$ cat src/rtl/spi_slave_regif.sv
// spi_slave_regif
//   SPI mode-0 slave that bridges an external SPI master onto the register map.
//   SCLK/CS_N/MOSI are oversampled in the clk domain. A frame is a command byte
//   {rnw, addr} followed by one or more DATA_W-bit words, MSB first. The address
//   auto-increments for each word, so a frame can carry a burst of writes or reads.
//
// Ports
//   clk, rst          system clock, synchronous active-high reset
//   sclk, cs_n, mosi  SPI pins from the master (asynchronous to clk)
//   miso, miso_oe     SPI return data and its output enable (read data phase only)
//   wr_en/addr/data   1-cycle write strobe with address and data to the regmap
//   rd_en/addr        1-cycle read request to the regmap
//   rd_data           regmap read data, valid exactly 1 clk after rd_en
//   frame_err         1-cycle pulse when CS_N rises with a partial byte or word
//   busy              high while a frame is being processed
module spi_slave_regif #(
    parameter int ADDR_W   = 7,
    parameter int DATA_W   = 32,
    parameter int SYNC_STG = 2
) (
    input  logic              clk,
    input  logic              rst,
    input  logic              sclk,
    input  logic              cs_n,
    input  logic              mosi,
    output logic              miso,
    output logic              miso_oe,
    output logic              wr_en,
    output logic [ADDR_W-1:0] wr_addr,
    output logic [DATA_W-1:0] wr_data,
    output logic              rd_en,
    output logic [ADDR_W-1:0] rd_addr,
    input  logic [DATA_W-1:0] rd_data,
    output logic              frame_err,
    output logic              busy
);

    localparam int CMD_W = ADDR_W + 1;
    localparam int CNT_W = $clog2(DATA_W + 1);

    typedef enum logic [2:0] {
        WAIT_CS,
        IDLE,
        CMD,
        WR_DATA,
        RD_LOAD,
        RD_DATA
    } state_t;

    // ------------------------------------------------------------------
    // Input synchronizers. Chains clear to 0 so that a reset taken while
    // CS_N is low keeps reading "selected" until the master really lets go.
    // ------------------------------------------------------------------
    logic [2:0] pin_async;
    logic [2:0] pin_sync;

    assign pin_async = {sclk, cs_n, mosi};

    for (genvar gi = 0; gi < 3; gi++) begin : g_sync
        logic [SYNC_STG-1:0] chain_reg;
        always_ff @(posedge clk) begin
            if (rst) begin
                chain_reg <= '0;
            end else begin
                chain_reg <= {chain_reg[SYNC_STG-2:0], pin_async[gi]};
            end
        end
        assign pin_sync[gi] = chain_reg[SYNC_STG-1];
    end

    logic sclk_s, cs_n_s, mosi_s;
    logic sclk_d_reg, cs_n_d_reg;
    logic sclk_rise, sclk_fall, cs_fall, cs_rise;

    assign sclk_s = pin_sync[2];
    assign cs_n_s = pin_sync[1];
    assign mosi_s = pin_sync[0];

    always_ff @(posedge clk) begin
        if (rst) begin
            sclk_d_reg <= 1'b0;
            cs_n_d_reg <= 1'b0;
        end else begin
            sclk_d_reg <= sclk_s;
            cs_n_d_reg <= cs_n_s;
        end
    end

    assign sclk_rise = sclk_s & ~sclk_d_reg;
    assign sclk_fall = ~sclk_s & sclk_d_reg;
    assign cs_fall   = ~cs_n_s & cs_n_d_reg;
    assign cs_rise   = cs_n_s & ~cs_n_d_reg;

    // ------------------------------------------------------------------
    // Frame FSM and datapath
    // ------------------------------------------------------------------
    state_t             state_reg, state_next;
    logic [CNT_W-1:0]   bit_cnt_reg, bit_cnt_next;
    logic [DATA_W-1:0]  rx_reg, rx_next;
    logic [DATA_W-1:0]  tx_reg, tx_next;
    logic [ADDR_W-1:0]  addr_reg, addr_next;
    logic               sampled_reg, sampled_next;
    logic               miso_reg, miso_next;
    logic               miso_oe_reg, miso_oe_next;
    logic               wr_en_reg, wr_en_next;
    logic [ADDR_W-1:0]  wr_addr_reg, wr_addr_next;
    logic [DATA_W-1:0]  wr_data_reg, wr_data_next;
    logic               rd_en_reg, rd_en_next;
    logic [ADDR_W-1:0]  rd_addr_reg, rd_addr_next;
    logic               frame_err_reg, frame_err_next;
    logic [DATA_W-1:0]  rx_shift;

    assign rx_shift = {rx_reg[DATA_W-2:0], mosi_s};

    always_ff @(posedge clk) begin
        if (rst) begin
            state_reg     <= WAIT_CS;
            bit_cnt_reg   <= '0;
            rx_reg        <= '0;
            tx_reg        <= '0;
            addr_reg      <= '0;
            sampled_reg   <= 1'b0;
            miso_reg      <= 1'b0;
            miso_oe_reg   <= 1'b0;
            wr_en_reg     <= 1'b0;
            wr_addr_reg   <= '0;
            wr_data_reg   <= '0;
            rd_en_reg     <= 1'b0;
            rd_addr_reg   <= '0;
            frame_err_reg <= 1'b0;
        end else begin
            state_reg     <= state_next;
            bit_cnt_reg   <= bit_cnt_next;
            rx_reg        <= rx_next;
            tx_reg        <= tx_next;
            addr_reg      <= addr_next;
            sampled_reg   <= sampled_next;
            miso_reg      <= miso_next;
            miso_oe_reg   <= miso_oe_next;
            wr_en_reg     <= wr_en_next;
            wr_addr_reg   <= wr_addr_next;
            wr_data_reg   <= wr_data_next;
            rd_en_reg     <= rd_en_next;
            rd_addr_reg   <= rd_addr_next;
            frame_err_reg <= frame_err_next;
        end
    end

    always_comb begin
        state_next     = state_reg;
        bit_cnt_next   = bit_cnt_reg;
        rx_next        = rx_reg;
        tx_next        = tx_reg;
        addr_next      = addr_reg;
        sampled_next   = sampled_reg;
        miso_next      = miso_reg;
        miso_oe_next   = miso_oe_reg;
        wr_en_next     = 1'b0;
        wr_addr_next   = wr_addr_reg;
        wr_data_next   = wr_data_reg;
        rd_en_next     = 1'b0;
        rd_addr_next   = rd_addr_reg;
        frame_err_next = 1'b0;

        case (state_reg)
            WAIT_CS: begin
                if (cs_n_s) state_next = IDLE;
            end
            IDLE: begin
                if (cs_fall) begin
                    state_next   = CMD;
                    bit_cnt_next = '0;
                    rx_next      = '0;
                end
            end
            CMD: begin
                if (sclk_rise) begin
                    rx_next = rx_shift;
                    if (bit_cnt_reg == CNT_W'(CMD_W - 1)) begin
                        bit_cnt_next = '0;
                        addr_next    = rx_shift[ADDR_W-1:0];
                        if (rx_shift[CMD_W-1]) begin
                            rd_en_next   = 1'b1;
                            rd_addr_next = rx_shift[ADDR_W-1:0];
                            state_next   = RD_LOAD;
                        end else begin
                            state_next = WR_DATA;
                        end
                    end else begin
                        bit_cnt_next = bit_cnt_reg + CNT_W'(1);
                    end
                end
            end
            WR_DATA: begin
                if (sclk_rise) begin
                    rx_next = rx_shift;
                    if (bit_cnt_reg == CNT_W'(DATA_W - 1)) begin
                        bit_cnt_next = '0;
                        wr_en_next   = 1'b1;
                        wr_addr_next = addr_reg;
                        wr_data_next = rx_shift;
                        addr_next    = addr_reg + ADDR_W'(1);
                    end else begin
                        bit_cnt_next = bit_cnt_reg + CNT_W'(1);
                    end
                end
            end
            RD_LOAD: begin
                // First cycle here is the rd_en cycle; rd_data is valid on the next.
                if (!rd_en_reg) begin
                    tx_next      = rd_data;
                    miso_next    = rd_data[DATA_W-1];
                    miso_oe_next = 1'b1;
                    bit_cnt_next = '0;
                    sampled_next = 1'b0;
                    state_next   = RD_DATA;
                end
            end
            RD_DATA: begin
                // A fall only advances MISO after the master has sampled the
                // current bit on a rise; this skips the trailing fall of the
                // command byte, which arrives after the MSB is already driven.
                if (sclk_rise) begin
                    bit_cnt_next = bit_cnt_reg + CNT_W'(1);
                    sampled_next = 1'b1;
                end else if (sclk_fall && sampled_reg) begin
                    sampled_next = 1'b0;
                    if (bit_cnt_reg == CNT_W'(DATA_W)) begin
                        addr_next    = addr_reg + ADDR_W'(1);
                        rd_en_next   = 1'b1;
                        rd_addr_next = addr_reg + ADDR_W'(1);
                        state_next   = RD_LOAD;
                    end else begin
                        tx_next   = {tx_reg[DATA_W-2:0], 1'b0};
                        miso_next = tx_reg[DATA_W-2];
                    end
                end
            end
            default: state_next = WAIT_CS;
        endcase

        // Deselect ends the frame from any state; a partial unit is dropped.
        if (cs_rise) begin
            if ((state_reg == CMD || state_reg == WR_DATA || state_reg == RD_DATA) &&
                bit_cnt_reg != '0) begin
                frame_err_next = 1'b1;
            end
            state_next   = IDLE;
            bit_cnt_next = '0;
            sampled_next = 1'b0;
            miso_next    = 1'b0;
            miso_oe_next = 1'b0;
            wr_en_next   = 1'b0;
            rd_en_next   = 1'b0;
        end
    end

    assign miso      = miso_reg;
    assign miso_oe   = miso_oe_reg;
    assign wr_en     = wr_en_reg;
    assign wr_addr   = wr_addr_reg;
    assign wr_data   = wr_data_reg;
    assign rd_en     = rd_en_reg;
    assign rd_addr   = rd_addr_reg;
    assign frame_err = frame_err_reg;
    assign busy      = (state_reg != IDLE) && (state_reg != WAIT_CS);

endmodule
$ cat config.mk
export PLATFORM = ihp-sg13g2
export DESIGN_NAME = spi_slave_regif
export DESIGN_NICKNAME = d
export VERILOG_FILES = /design/src/rtl/spi_slave_regif.sv
export SDC_FILE = /design/constraint.sdc
export NUM_CORES = 1
export LEC_CHECK = 0
export BUFFER_PORTS_ARGS = -buffer_cell sg13g2_buf_2
export CORE_MARGIN = 25
export CORE_UTILIZATION = 52
export DETAILED_ROUTE_END_ITERATION = 10
export GPL_TIMING_DRIVEN = 1
export PLACE_DENSITY_LB_ADDON = 0.1
export SLEW_MARGIN = 25
export SYNTH_ARGS = -nofsm -noshare
export SYNTH_HDL_FRONTEND = slang
export SYNTH_SLANG_ARGS = --single-unit
$ cat constraint.sdc
create_clock -name clk -period 1.5 [get_ports clk]
set_input_delay 0.075 -clock clk [delete_from_list [all_inputs] [get_ports clk]]
set_output_delay 0.075 -clock clk [all_outputs]
set_load 0.05 [all_outputs]
==> flow_summary.json, run 1 <==
{
  "die_h_um": 204,
  "critPathCaptureType": "register",
  "first_global_vias": 6375,
  "syn_area_mm2": 0.0124,
  "yosysUniqueCellTypes": 33,
  "setup_violations": 0,
  "hold_class": "input pin to register",
  "antenna_cells": 0,
  "dpl.cell_count": 1016,
  "synth_seq_cells": 138,
  "p_per_area_mw_per_mm2": 628,
  "critPathMaxFanout": 8,
  "yosysTopAreaCell": "dfrbpq_1",
  "whs_ns": 0.0218,
  "place_congestion": 0.539,
  "stdcell_area_mm2": 0.0166,
  "synthTopCellsByArea": "dfrbpq_1 55%, nand2_1 9.1%, a21oi_1 6.8%, nor2_1 4.7%, mux2_1 4.7%",
  "status": "complete, but fails checks",
  "largest_register_ffs": 32,
  "critPathArrivalTime_ns": 1.65,
  "area_growth_pct": 33.9,
  "worstSkewPairLatency_ns": 0.37,
  "grt_usage_pct": 8.10,
  "wl_um": 25000,
  "maxClockFrequency_mhz": 704,
  "avgSynthCellArea_um2": 16.3,
  "grt.busiest_layer": "Metal2",
  "leakage_uw": 0.528,
  "period_share_pct": 94.7,
  "max-clock-path-buffers": 3,
  "finalHoldViolations": 0,
  "nNetsFinal": 1138,
  "grt_use_metal2_pct": 20.3,
  "critPathRequiredTime_ns": 1.73,
  "nWellTaps": 0,
  "antenna_found_initial": 0,
  "yosysTopAreaCellShare_pct": 54.6,
  "slew_headroom_pct": 88.9,
  "use_metal4_pct": 0.242,
  "critical_path_class": "register to register",
  "h-tree-depth": 5,
  "grt-ovfl-total": 0,
  "ir_drop_v": 0.0165,
  "drt_iter0_markers": 419,
  "fin_total_pwr_uw": 10400,
  "core_mm2": 0.0232,
  "start_util_pct": 53.3,
  "postLayoutCoreUtil_pct": 71.4,
  "yosys_warnings": 1,
  "fin_skew_ns": 0.00596,
  "hpwl_um": 18800,
  "wire_per_inst_um": 22.6,
  "maxSlewViolCount": 0,
  "cts-root-buf": "buf_8",
  "wl_metal3_um": 11000,
  "fp-row-count": 40,
  "wl_metal2_um": 13300,
  "cts_tree": "done",
  "grt_pass1_wl_um": 40200,
  "grt_max_degree": 17,
  "dieArea_mm2": 0.0418,
  "violations": "max-fanout violations",
  "viasPerCell": 5.49,
  "tightest_slew_ns": 0.278,
  "max-cap-violations": 0,
  "cts_sinks": 138,
  "drtAntennaViolNets": 0,
  "vias": 6088,
  "use_metal3_pct": 12.7,
  "placed_area_mm2": 0.0144,
  "ys.flop_type": "dfrbpq_1",
  "cts_buffers": 49,
  "synth_seq_area_share_pct": 54.6,
  "wl_metal4_um": 725,
  "drv_fanout": 1,
  "numPortBuffers": 88,
  "clkTransAtPathRegs_ns": 0.02,
  "ios": 89,
  "drive_above_1_share_pct": 16.0,
  "period_needed_ns": 1.42,
  "first_pass_iters": 5,
  "layoutNonFillerInstCount": 1109,
  "netlist_instances": 759,
  "drc": 0,
  "die_x_um": 204,
  "start_kind": "register"
}
## worst paths after layout
path | from | to | slack (ns) | cells past startpoint
worst max-delay path | state_reg[0]$_SDFFE_PP0P_ | addr_reg[4]$_SDFFE_PP0P_ | 0.08 | 9
worst min-delay path | rd_data[15] | tx_reg[15]$_SDFFE_PP0P_ | 0.02 | 4
worst max register to register | state_reg[0]$_SDFFE_PP0P_ | addr_reg[4]$_SDFFE_PP0P_ | 0.08 | 9
worst min register to register | g_sync[2].chain_reg[0]$_SDFF_PP0_ | g_sync[2].chain_reg[1]$_SDFF_PP0_ | 0.26 | 1
## power by group
| part | switching (uW) | internal [uW] |
|---|---|---|
| logic | 516 | 326 |
| clock network | 1320 | 3180 |
| registers | 31.0 | 5040 |
| total | 1870 | 8540 |
## cell usage in the layout (no fill, tap or decap), drive strengths merged
master	instances
a21oi	93
dfrbpq	138
o21ai	20
xor2	5
nor2	82
a22oi	6
mux2	33
buf	241
nand3	39
and2	4
nor2b	13
xnor2	2
or3	2
nand2	156
dlygate4sd3	28
tiehi	138
nand2b	15
nand3b	4
a221oi	5
and4	2
nand4	4
inv	18
or4	2
and3	2
nor3	43
or2	3
nor4	4
a21o	7
## critical path: stages (launching register included)
cell and delay (ns):
dfrbpq_1 0.26, buf_1 0.20, nor2_2 0.08, a221oi_1 0.18, buf_1 0.11, nand3_1 0.08
buf_4 0.11, buf_2 0.09, nand2b_1 0.09, a21oi_1 0.09
## routing by layer
metal | up-vias | share of wire (%)
Metal5 | - | 0.076
Metal4 | 2 | 2.9
Metal3 | 134 | 44
Metal2 | 2739 | 53
Metal1 | 3213 | -
## timing repair
item / CTS / global route
endpoints found under the hold margin: 27 / 0
pin swaps: 0 / 6
endpoints found under the setup margin: 15 / 101
cloned: 0 / 0
hold buffers: 28 / 0
resized for setup: 1 / 13
setup buffers: 0 / 6
## metrics by stage
step	setup WS, ns	setup TNS [ns]
after floorplan	0.0668	0
after global placement	0.0489	0
after detailed placement	-0.0116	-0.0548
after CTS	-0.00489	-0.00489
after global routing	-0.0117	-0.0452
final	0.0793	0
## synth_stat cells (2+ instances only)
| cell type | instances |
|---|---|
| a21o_1 | 7 |
| a21oi_1 | 93 |
| a221oi_1 | 5 |
| a22oi_1 | 6 |
| and2_1 | 4 |
| and3_1 | 2 |
| and4_1 | 2 |
| buf_1 | 50 |
| buf_2 | 10 |
| buf_4 | 4 |
| dfrbpq_1 | 138 |
| inv_1 | 8 |
| mux2_1 | 32 |
| nand2_1 | 156 |
| nand2b_1 | 15 |
| nand3_1 | 39 |
| nand3b_1 | 4 |
| nand4_1 | 4 |
| nor2_1 | 81 |
| nor2b_1 | 13 |
| nor3_1 | 43 |
| nor4_1 | 4 |
| o21ai_1 | 20 |
| or2_1 | 3 |
| or3_1 | 2 |
| or4_1 | 2 |
| xnor2_1 | 2 |
| xor2_1 | 5 |
## logic make-up (layout without fill, tap and decap cells)
group	count (synthesis)	after routing	synth area share (%)
AOI/OAI and AO/OA	131	131	10.1
xor gates and xnor gates	7	7	0.820
buffers and inverters	74	287	5.04
DFF	138	138	54.6
muxes	33	33	4.85
other	1	138	0.0586
and+or+nand+nor	375	375	24.5
## cell type report
class | count | area, um^2
repair buffers | 220 | 2160
multi-input cells | 546 | 5050
tie cells | 138 | 1000
inverters | 8 | 45.4
clock buffers | 49 | 1500
clock inverters | 10 | 54.4
flip-flops and latches | 138 | 6760
fillers | 1062 | 6640
Note: power is estimated with default switching activity, not from simulation.
==> run 2: changes to the inputs <==
--- a/config.mk
+++ b/config.mk
@@ -5,10 +5,12 @@
 export SDC_FILE = /design/constraint.sdc
 export NUM_CORES = 1
 export LEC_CHECK = 0
-export BUFFER_PORTS_ARGS = -buffer_cell sg13g2_buf_2
+export ABC_AREA = 1
+export CORE_ASPECT_RATIO = 0.6
 export CORE_MARGIN = 25
-export CORE_UTILIZATION = 52
+export CORE_UTILIZATION = 55
 export DETAILED_ROUTE_END_ITERATION = 10
+export DONT_BUFFER_PORTS = 1
 export GPL_TIMING_DRIVEN = 1
 export PLACE_DENSITY_LB_ADDON = 0.1
 export SLEW_MARGIN = 25
==> run 2 against run 1 <==
Effect of this change:
- the flow still finishes with violations (max-fanout violations)
- utilization is 0.69 points higher
- final area shrank 4.9%
- count of clock-buffer cells in the layout is the same
- worst setup slack about the same
- hold slack improved by 0.019 ns
- critical path depth unchanged
- sequential share of layout area is 2.1 points higher
- synthesized cell count rose by 1.2%
- flip-flop and latch count is the same
- maximum frequency about the same
- die area shrank 3.1%
==> flow_summary.json, run 2 <==
{
  "status": "complete, but fails checks",
  "violations": "max-fanout violations",
  "rrSetupSlack_ns": 0.08,
  "critPathCaptureType": "register",
  "cp_slowest_stage_delay_ns": 0.37,
  "hold_class": "input pin to register",
  "cp_slowest_cell": "dlygate4sd3_1",
  "use_metal3_pct": 12.8,
  "crit_chain": "inv_4, nand2_2, nor2_2, buf_8, nand2_1, nand2_2, a22oi_1, nor2_1, dlygate4sd3_1",
  "cts-root-buf": "buf_8",
  "comb_power_share_pct": 19.9,
  "grt_max_degree": 32,
  "drc": 0,
  "setup_violations": 0,
  "ios": 89,
  "synthTopCellsByCount": "154 x a21oi_1, 138 x dfrbpq_1, 89 x o21ai_1",
  "p_seq_share_pct": 46.6,
  "critical_path_class": "register to register",
  "pre_cts_ws_ns": 0.0528,
  "grt_pass1_wl_um": 38200,
  "grt_use_metal2_pct": 19.7,
  "vias": 5825,
  "place_congestion": 0.497,
  "synthTopCellsByArea": "dfrbpq_1 55%, a21oi_1 11%, o21ai_1 6.5%, nor2_1 4.9%, nor2b_1 3.2%",
  "period_needed_ns": 1.42,
  "r2r-start": "state_reg[1]$_SDFFE_PP0P_",
  "synth_seq_cells": 138,
  "netlist_instances": 768,
  "p_switching_uw": 3400,
  "worstSkewPairLatency_ns": 0.36,
  "clkTransAtPathRegs_ns": 0.02,
  "dieArea_mm2": 0.0405,
  "max-cap-violations": 0,
  "antenna_found_initial": 0,
  "ys.flop_type": "dfrbpq_1",
  "maxSlewViolCount": 0,
  "critPathArrivalTime_ns": 1.67,
  "cts_buffers": 49,
  "yosysUniqueCellTypes": 29,
  "p_per_area_mw_per_mm2": 856,
  "power.share.switching_pct": 25.1,
  "drive_above_1_share_pct": 9.99,
  "first_global_vias": 5908,
  "fp-row-count": 30,
  "start_kind": "register",
  "period_share_pct": 94.7,
  "avgSynthCellArea_um2": 16.1,
  "reg2reg_depth": 9,
  "hold_start": "rst",
  "synth_most_common_cell": "a21oi_1",
  "syn_area_mm2": 0.0124,
  "drv_fanout": 1,
  "grt-ovfl-total": 0,
  "first_pass_iters": 4,
  "internal_power_uw": 10100,
  "max-clock-path-buffers": 3,
  "drt_iter0_markers": 310,
  "critPathRequiredTime_ns": 1.75,
  "cts_tree": "done",
  "hpwl_um": 17600,
  "setup_slack_ns": 0.0792,
  "leakage_uw": 0.496,
  "area_growth_pct": 27.5,
  "numPortBuffers": 0,
  "worst_path_most_repeated_cell": "nand2_2",
  "slew_headroom_pct": 88.9,
  "crit_path_start": "state_reg[1]$_SDFFE_PP0P_",
  "finalSetupTns_ns": 0,
  "crit_buf_inv": 3,
  "synth_seq_area_share_pct": 54.7,
  "grt_setup_unrepaired": "false",
  "core_mm2": 0.0219,
  "yosysTopAreaCellShare_pct": 54.7,
  "wire_per_inst_um": 23.3,
  "fin_skew_ns": 0.00534,
  "layout_commonest_cell": "a21oi_1",
  "finalHoldViolations": 0,
  "clock_power_share_pct": 33.5,
  "wl_um": 24500,
  "drtAntennaViolNets": 0,
  "ir_drop_v": 0.0301,
  "die_x_um": 244,
  "yosys_warnings": 1,
  "die_h_um": 166,
  "nNetsFinal": 1080,
  "maxClockFrequency_mhz": 704,
  "layout_common_cells": "154 x a21oi_1, 138 x tiehi, 135 x dfrbpq_1, 89 x o21ai_1, 83 x nor2_1",
  "wl_metal4_um": 727,
  "wl_metal3_um": 10500,
  "h-tree-depth": 5,
  "wl_metal2_um": 13200,
  "use_metal4_pct": 0.0318,
  "whs_ns": 0.0408,
  "antenna_cells": 0,
  "cts_sinks": 138,
  "grt.busiest_layer": "Metal2",
  "grt_usage_pct": 7.98,
  "nWellTaps": 0,
  "viasPerCell": 5.54,
  "tightest_slew_ns": 0.279,
  "yosysTopAreaCell": "dfrbpq_1",
  "endpoint": "tx_reg[0]$_SDFFE_PP0P_",
  "critPathMaxFanout": 8,
  "largest_register_ffs": 32,
  "path_depth": 9,
  "crit_family": "buffers and inverters",
  "start_util_pct": 56.5,
  "reg2reg_to": "tx_reg[0]$_SDFFE_PP0P_"
}
==> run 2: cell types whose count changed after synthesis, moves of 15 or more <==
cell and change:
nand2_1 -113, o21ai_1 +69, a21oi_1 +61, inv_1 +50
mux2_1 -32, buf_1 -31, nor2b_1 +31, nand3_1 -22
buf_8 +15
==> run 2: cell families after synthesis <==
group	share of synthesized area, %
simple gates	17.7
compound gates	18.0
flops	54.7
buf+inv	8.73
xor+xnor	0.821
other cells	0.0587
==> run 2: worst register-to-register path, stage delays in order (launching register included) <==
cell and delay [ns]:
dfrbpq_2 0.21, inv_4 0.04, nand2_2 0.08, nor2_2 0.18, buf_8 0.14, nand2_1 0.06, nand2_2 0.06, a22oi_1 0.07
nor2_1 0.08, dlygate4sd3_1 0.37
==> run 2: timing repair <==
item                                    4_1_cts  5_1_grt
resized for setup                             0        8
hold buffers                                 47        0
setup buffers                                 0        4
endpoints found under the setup margin        0       39
hold endpoints to repair                     80        0
==> run 2: how the worst min path moves through the flow <==
stage                                             end  depth (start not counted)
CTS                          addr_reg[6]$_SDFFE_PP0P_                          4
floorplan           g_sync[0].chain_reg[0]$_SDFF_PP0_                          1
global route                 addr_reg[6]$_SDFFE_PP0P_                          4
finish                       addr_reg[6]$_SDFFE_PP0P_                          4
global placement    g_sync[2].chain_reg[0]$_SDFF_PP0_                          1
detailed placement  g_sync[2].chain_reg[1]$_SDFF_PP0_                          1
==> run 2: routing by layer <==
metal | part of all wire [%] | up-vias
Metal1 | - | 3083
Metal2 | 54 | 2603
Metal5 | 0.090 | -
Metal3 | 43 | 135
Metal4 | 3.0 | 4
==> run 2: area by class of cell <==
| class | count | area, um^2 |
|---|---|---|
| clock buffers | 49 | 1500 |
| flip-flops and latches | 138 | 6770 |
| repair buffers | 140 | 1540 |
| inverters | 66 | 385 |
| fillers | 989 | 6110 |
| clock inverters | 10 | 54.4 |
| tie cells | 138 | 1000 |
| multi-input cells | 510 | 4530 |
==> run 2: metrics by stage <==
| stage | power (uW) | instances | instance area, um^2 | util (%) |
|---|---|---|---|---|
| 2_1_floorplan | 8420 | 905 | 13400 | - |
| 3_3_place_gp | 8720 | 936 | 13400 | 61.1 |
| 3_5_place_dp | 8850 | 936 | 13400 | 61.1 |
| 4_1_cts | 13500 | 1042 | 15700 | 71.7 |
| 5_1_grt | 14200 | 1051 | 15800 | 72.1 |
| 6_report | 13500 | 1051 | 15800 | 72.1 |
==> run 2: power by group through the flow <==
stage | logic (uW) | registers [uW] | clock network (uW)
final | 2690 | 6300 | 4520
after global routing | 3040 | 6360 | 4770
after CTS | 2620 | 6290 | 4570
after detailed placement | 2510 | 6330 | 0
after global placement | 2410 | 6310 | 0
after floorplan | 2210 | 6210 | 0
==> run 3: changes to the inputs <==
--- a/config.mk
+++ b/config.mk
@@ -5,7 +5,6 @@
 export SDC_FILE = /design/constraint.sdc
 export NUM_CORES = 1
 export LEC_CHECK = 0
-export ABC_AREA = 1
 export CORE_ASPECT_RATIO = 0.6
 export CORE_MARGIN = 25
 export CORE_UTILIZATION = 55
==> run 3 against run 2 <==
Effect of this change:
- the flow still finishes with violations (max-fanout violations)
- sequential share of layout area down 0.43 points
- non-clock buffer count fell by 12
- hold slack improved by 0.091 ns
- power is 23% lower
- cell count shrank 3.2%
- critical path depth down 2
- via count down 0.82%
- sequential power is 20% lower
- clock skew increased by 0.00063 ns
- register-to-register slack is essentially flat
- critical endpoint is now rd_addr[4]$_SDFFE_PP0P_
==> flow_summary.json, run 3 (same netlist as run 1, synthesis figures left out) <==
{
  "grt_pass1_wl_um": 39400,
  "vias": 5777,
  "critical_path_class": "register to register",
  "stdcell_area_mm2": 0.0159,
  "p_per_area_mw_per_mm2": 653,
  "ir_drop_v": 0.0136,
  "cts_sinks": 138,
  "hold_class": "input pin to register",
  "wire_per_inst_um": 25.2,
  "grt_max_degree": 130,
  "maxSlewViolCount": 0,
  "fin_skew_ns": 0.00597,
  "maxClockFrequency_mhz": 696,
  "layout_commonest_cell": "nand2_1",
  "drc": 0,
  "worstSkewPairLatency_ns": 0.36,
  "area_growth_pct": 28.6,
  "first_global_vias": 5889,
  "fin_total_pwr_uw": 10400,
  "grt-ovfl-total": 0,
  "start_util_pct": 56.6,
  "largest_register_ffs": 32,
  "core_mm2": 0.0219,
  "critPathMaxFanout": 7,
  "drt_iter0_markers": 313,
  "h-tree-depth": 5,
  "nNetsFinal": 1046,
  "cts_buffers": 49,
  "first_pass_iters": 4,
  "setup_slack_ns": 0.0642,
  "start_kind": "register",
  "max-cap-violations": 0,
  "period_share_pct": 95.7,
  "antenna_cells": 0,
  "pre_cts_ws_ns": 0.0118,
  "max-clock-path-buffers": 3,
  "cp_slowest_cell": "nand4_1",
  "die_h_um": 166,
  "leakage_uw": 0.484,
  "antenna_found_initial": 0,
  "numPortBuffers": 0,
  "dieArea_mm2": 0.0405,
  "slew_headroom_pct": 88.8,
  "layout_common_cells": "156 x nand2_1, 138 x dfrbpq_1, 138 x tiehi, 93 x a21oi_1, 81 x nor2_1",
  "critPathArrivalTime_ns": 1.67,
  "cts_tree": "done",
  "die_x_um": 244,
  "critPathCaptureType": "register",
  "wl_um": 25600,
  "cts-root-buf": "buf_8",
  "critPathRequiredTime_ns": 1.74,
  "drtAntennaViolNets": 0,
  "hpwl_um": 18400,
  "status": "complete, but fails checks",
  "tightest_slew_ns": 0.282,
  "ios": 89,
  "period_needed_ns": 1.44,
  "place_congestion": 0.509,
  "finalHoldViolations": 0,
  "cp_slowest_stage_delay_ns": 0.23,
  "placed_area_mm2": 0.0135,
  "setup_violations": 0,
  "crit_chain": "nand2b_1, buf_1, nor3_1, nand4_1, nor2b_2, nand2_1, a21oi_1",
  "grt_usage_pct": 8.23,
  "clkTransAtPathRegs_ns": 0.02,
  "drv_fanout": 2,
  "fp-row-count": 30,
  "finalSetupTns_ns": 0,
  "nWellTaps": 0,
  "violations": "max-fanout violations",
  "viasPerCell": 5.68,
  "drive_above_1_share_pct": 8.55
}
run 3: cell count changes in the layout (fill, tap and decap cells not counted), moves of 6 or more:
cell | previous run | this run
mux2_1 | 0 | 32
inv_1 | 68 | 17
nor3_1 | 35 | 42
buf_2 | 10 | 16
nor2_2 | 9 | 1
o21ai_1 | 89 | 20
a21oi_1 | 154 | 93
nand2_1 | 42 | 156
nand3_1 | 17 | 39
nand2b_1 | 3 | 14
nand2_2 | 13 | 0
a21o_1 | 0 | 7
buf_1 | 76 | 55
nor2b_1 | 44 | 11
run 3: layout make-up:
class / instances / area (um^2)
sequential: 138 / 6760
fill: 944 / 5960
multi-input combinational: 546 / 5030
timing repair buffer: 128 / 1520
clock buffer: 49 / 1500
tie: 138 / 1000
clock inverter: 10 / 54.4
inverter: 8 / 45.4
run 3: repair_timing:
item | CTS | global route
setup buffers | 0 | 2
gates resized for setup | 0 | 12
hold buffers | 13 | 33
setup endpoints to repair | 0 | 99
hold endpoints to repair | 126 | 115
run 3: metrics by stage:
step	hold slack, ns	util [%]	instances
finish	0.132	72.8	1017
global route	0.126	72.8	1017
CTS	-0.176	69.8	982
detailed placement	0.167	61.7	910
global placement	0.167	61.7	910
floorplan	0.165	-	896
run 3: worst paths after layout:
| kind | from | endpoint | slack [ns] | cells past startpoint |
|---|---|---|---|---|
| setup reg to reg | g_sync[2].chain_reg[1]$_SDFF_PP0_ | rd_addr[4]$_SDFFE_PP0P_ | 0.06 | 7 |
| setup / recovery | g_sync[2].chain_reg[1]$_SDFF_PP0_ | rd_addr[4]$_SDFFE_PP0P_ | 0.06 | 7 |
| hold / removal | rst | g_sync[0].chain_reg[0]$_SDFF_PP0_ | 0.13 | 2 |
| hold reg to reg | rx_reg[30]$_SDFFE_PP0P_ | wr_data[31]$_SDFFE_PP0P_ | 0.30 | 2 |
run 3: critical path: cells and delay by family, from the launching register on:
kind | cells | cell delay [ns]
DFF | 1 | 0.22
and+or+nand+nor | 5 | 0.86
buffers and inverters | 1 | 0.15
AOI/OAI and AO/OA | 1 | 0.07
run 3: power by group:
group	switching [uW]	total, uW	internal (uW)
sequential	32.8	5070	5040
combinational	505	807	302
clock	1350	4530	3180
total	1890	10400	8510
run 3: routing by layer:
metal,GRT usage [%],up-vias,wire (um)
Metal1,-,3037,-
Metal2,19.9,2612,13500
Metal3,13.6,124,11500
Metal4,0,4,549
Metal5,0,-,48
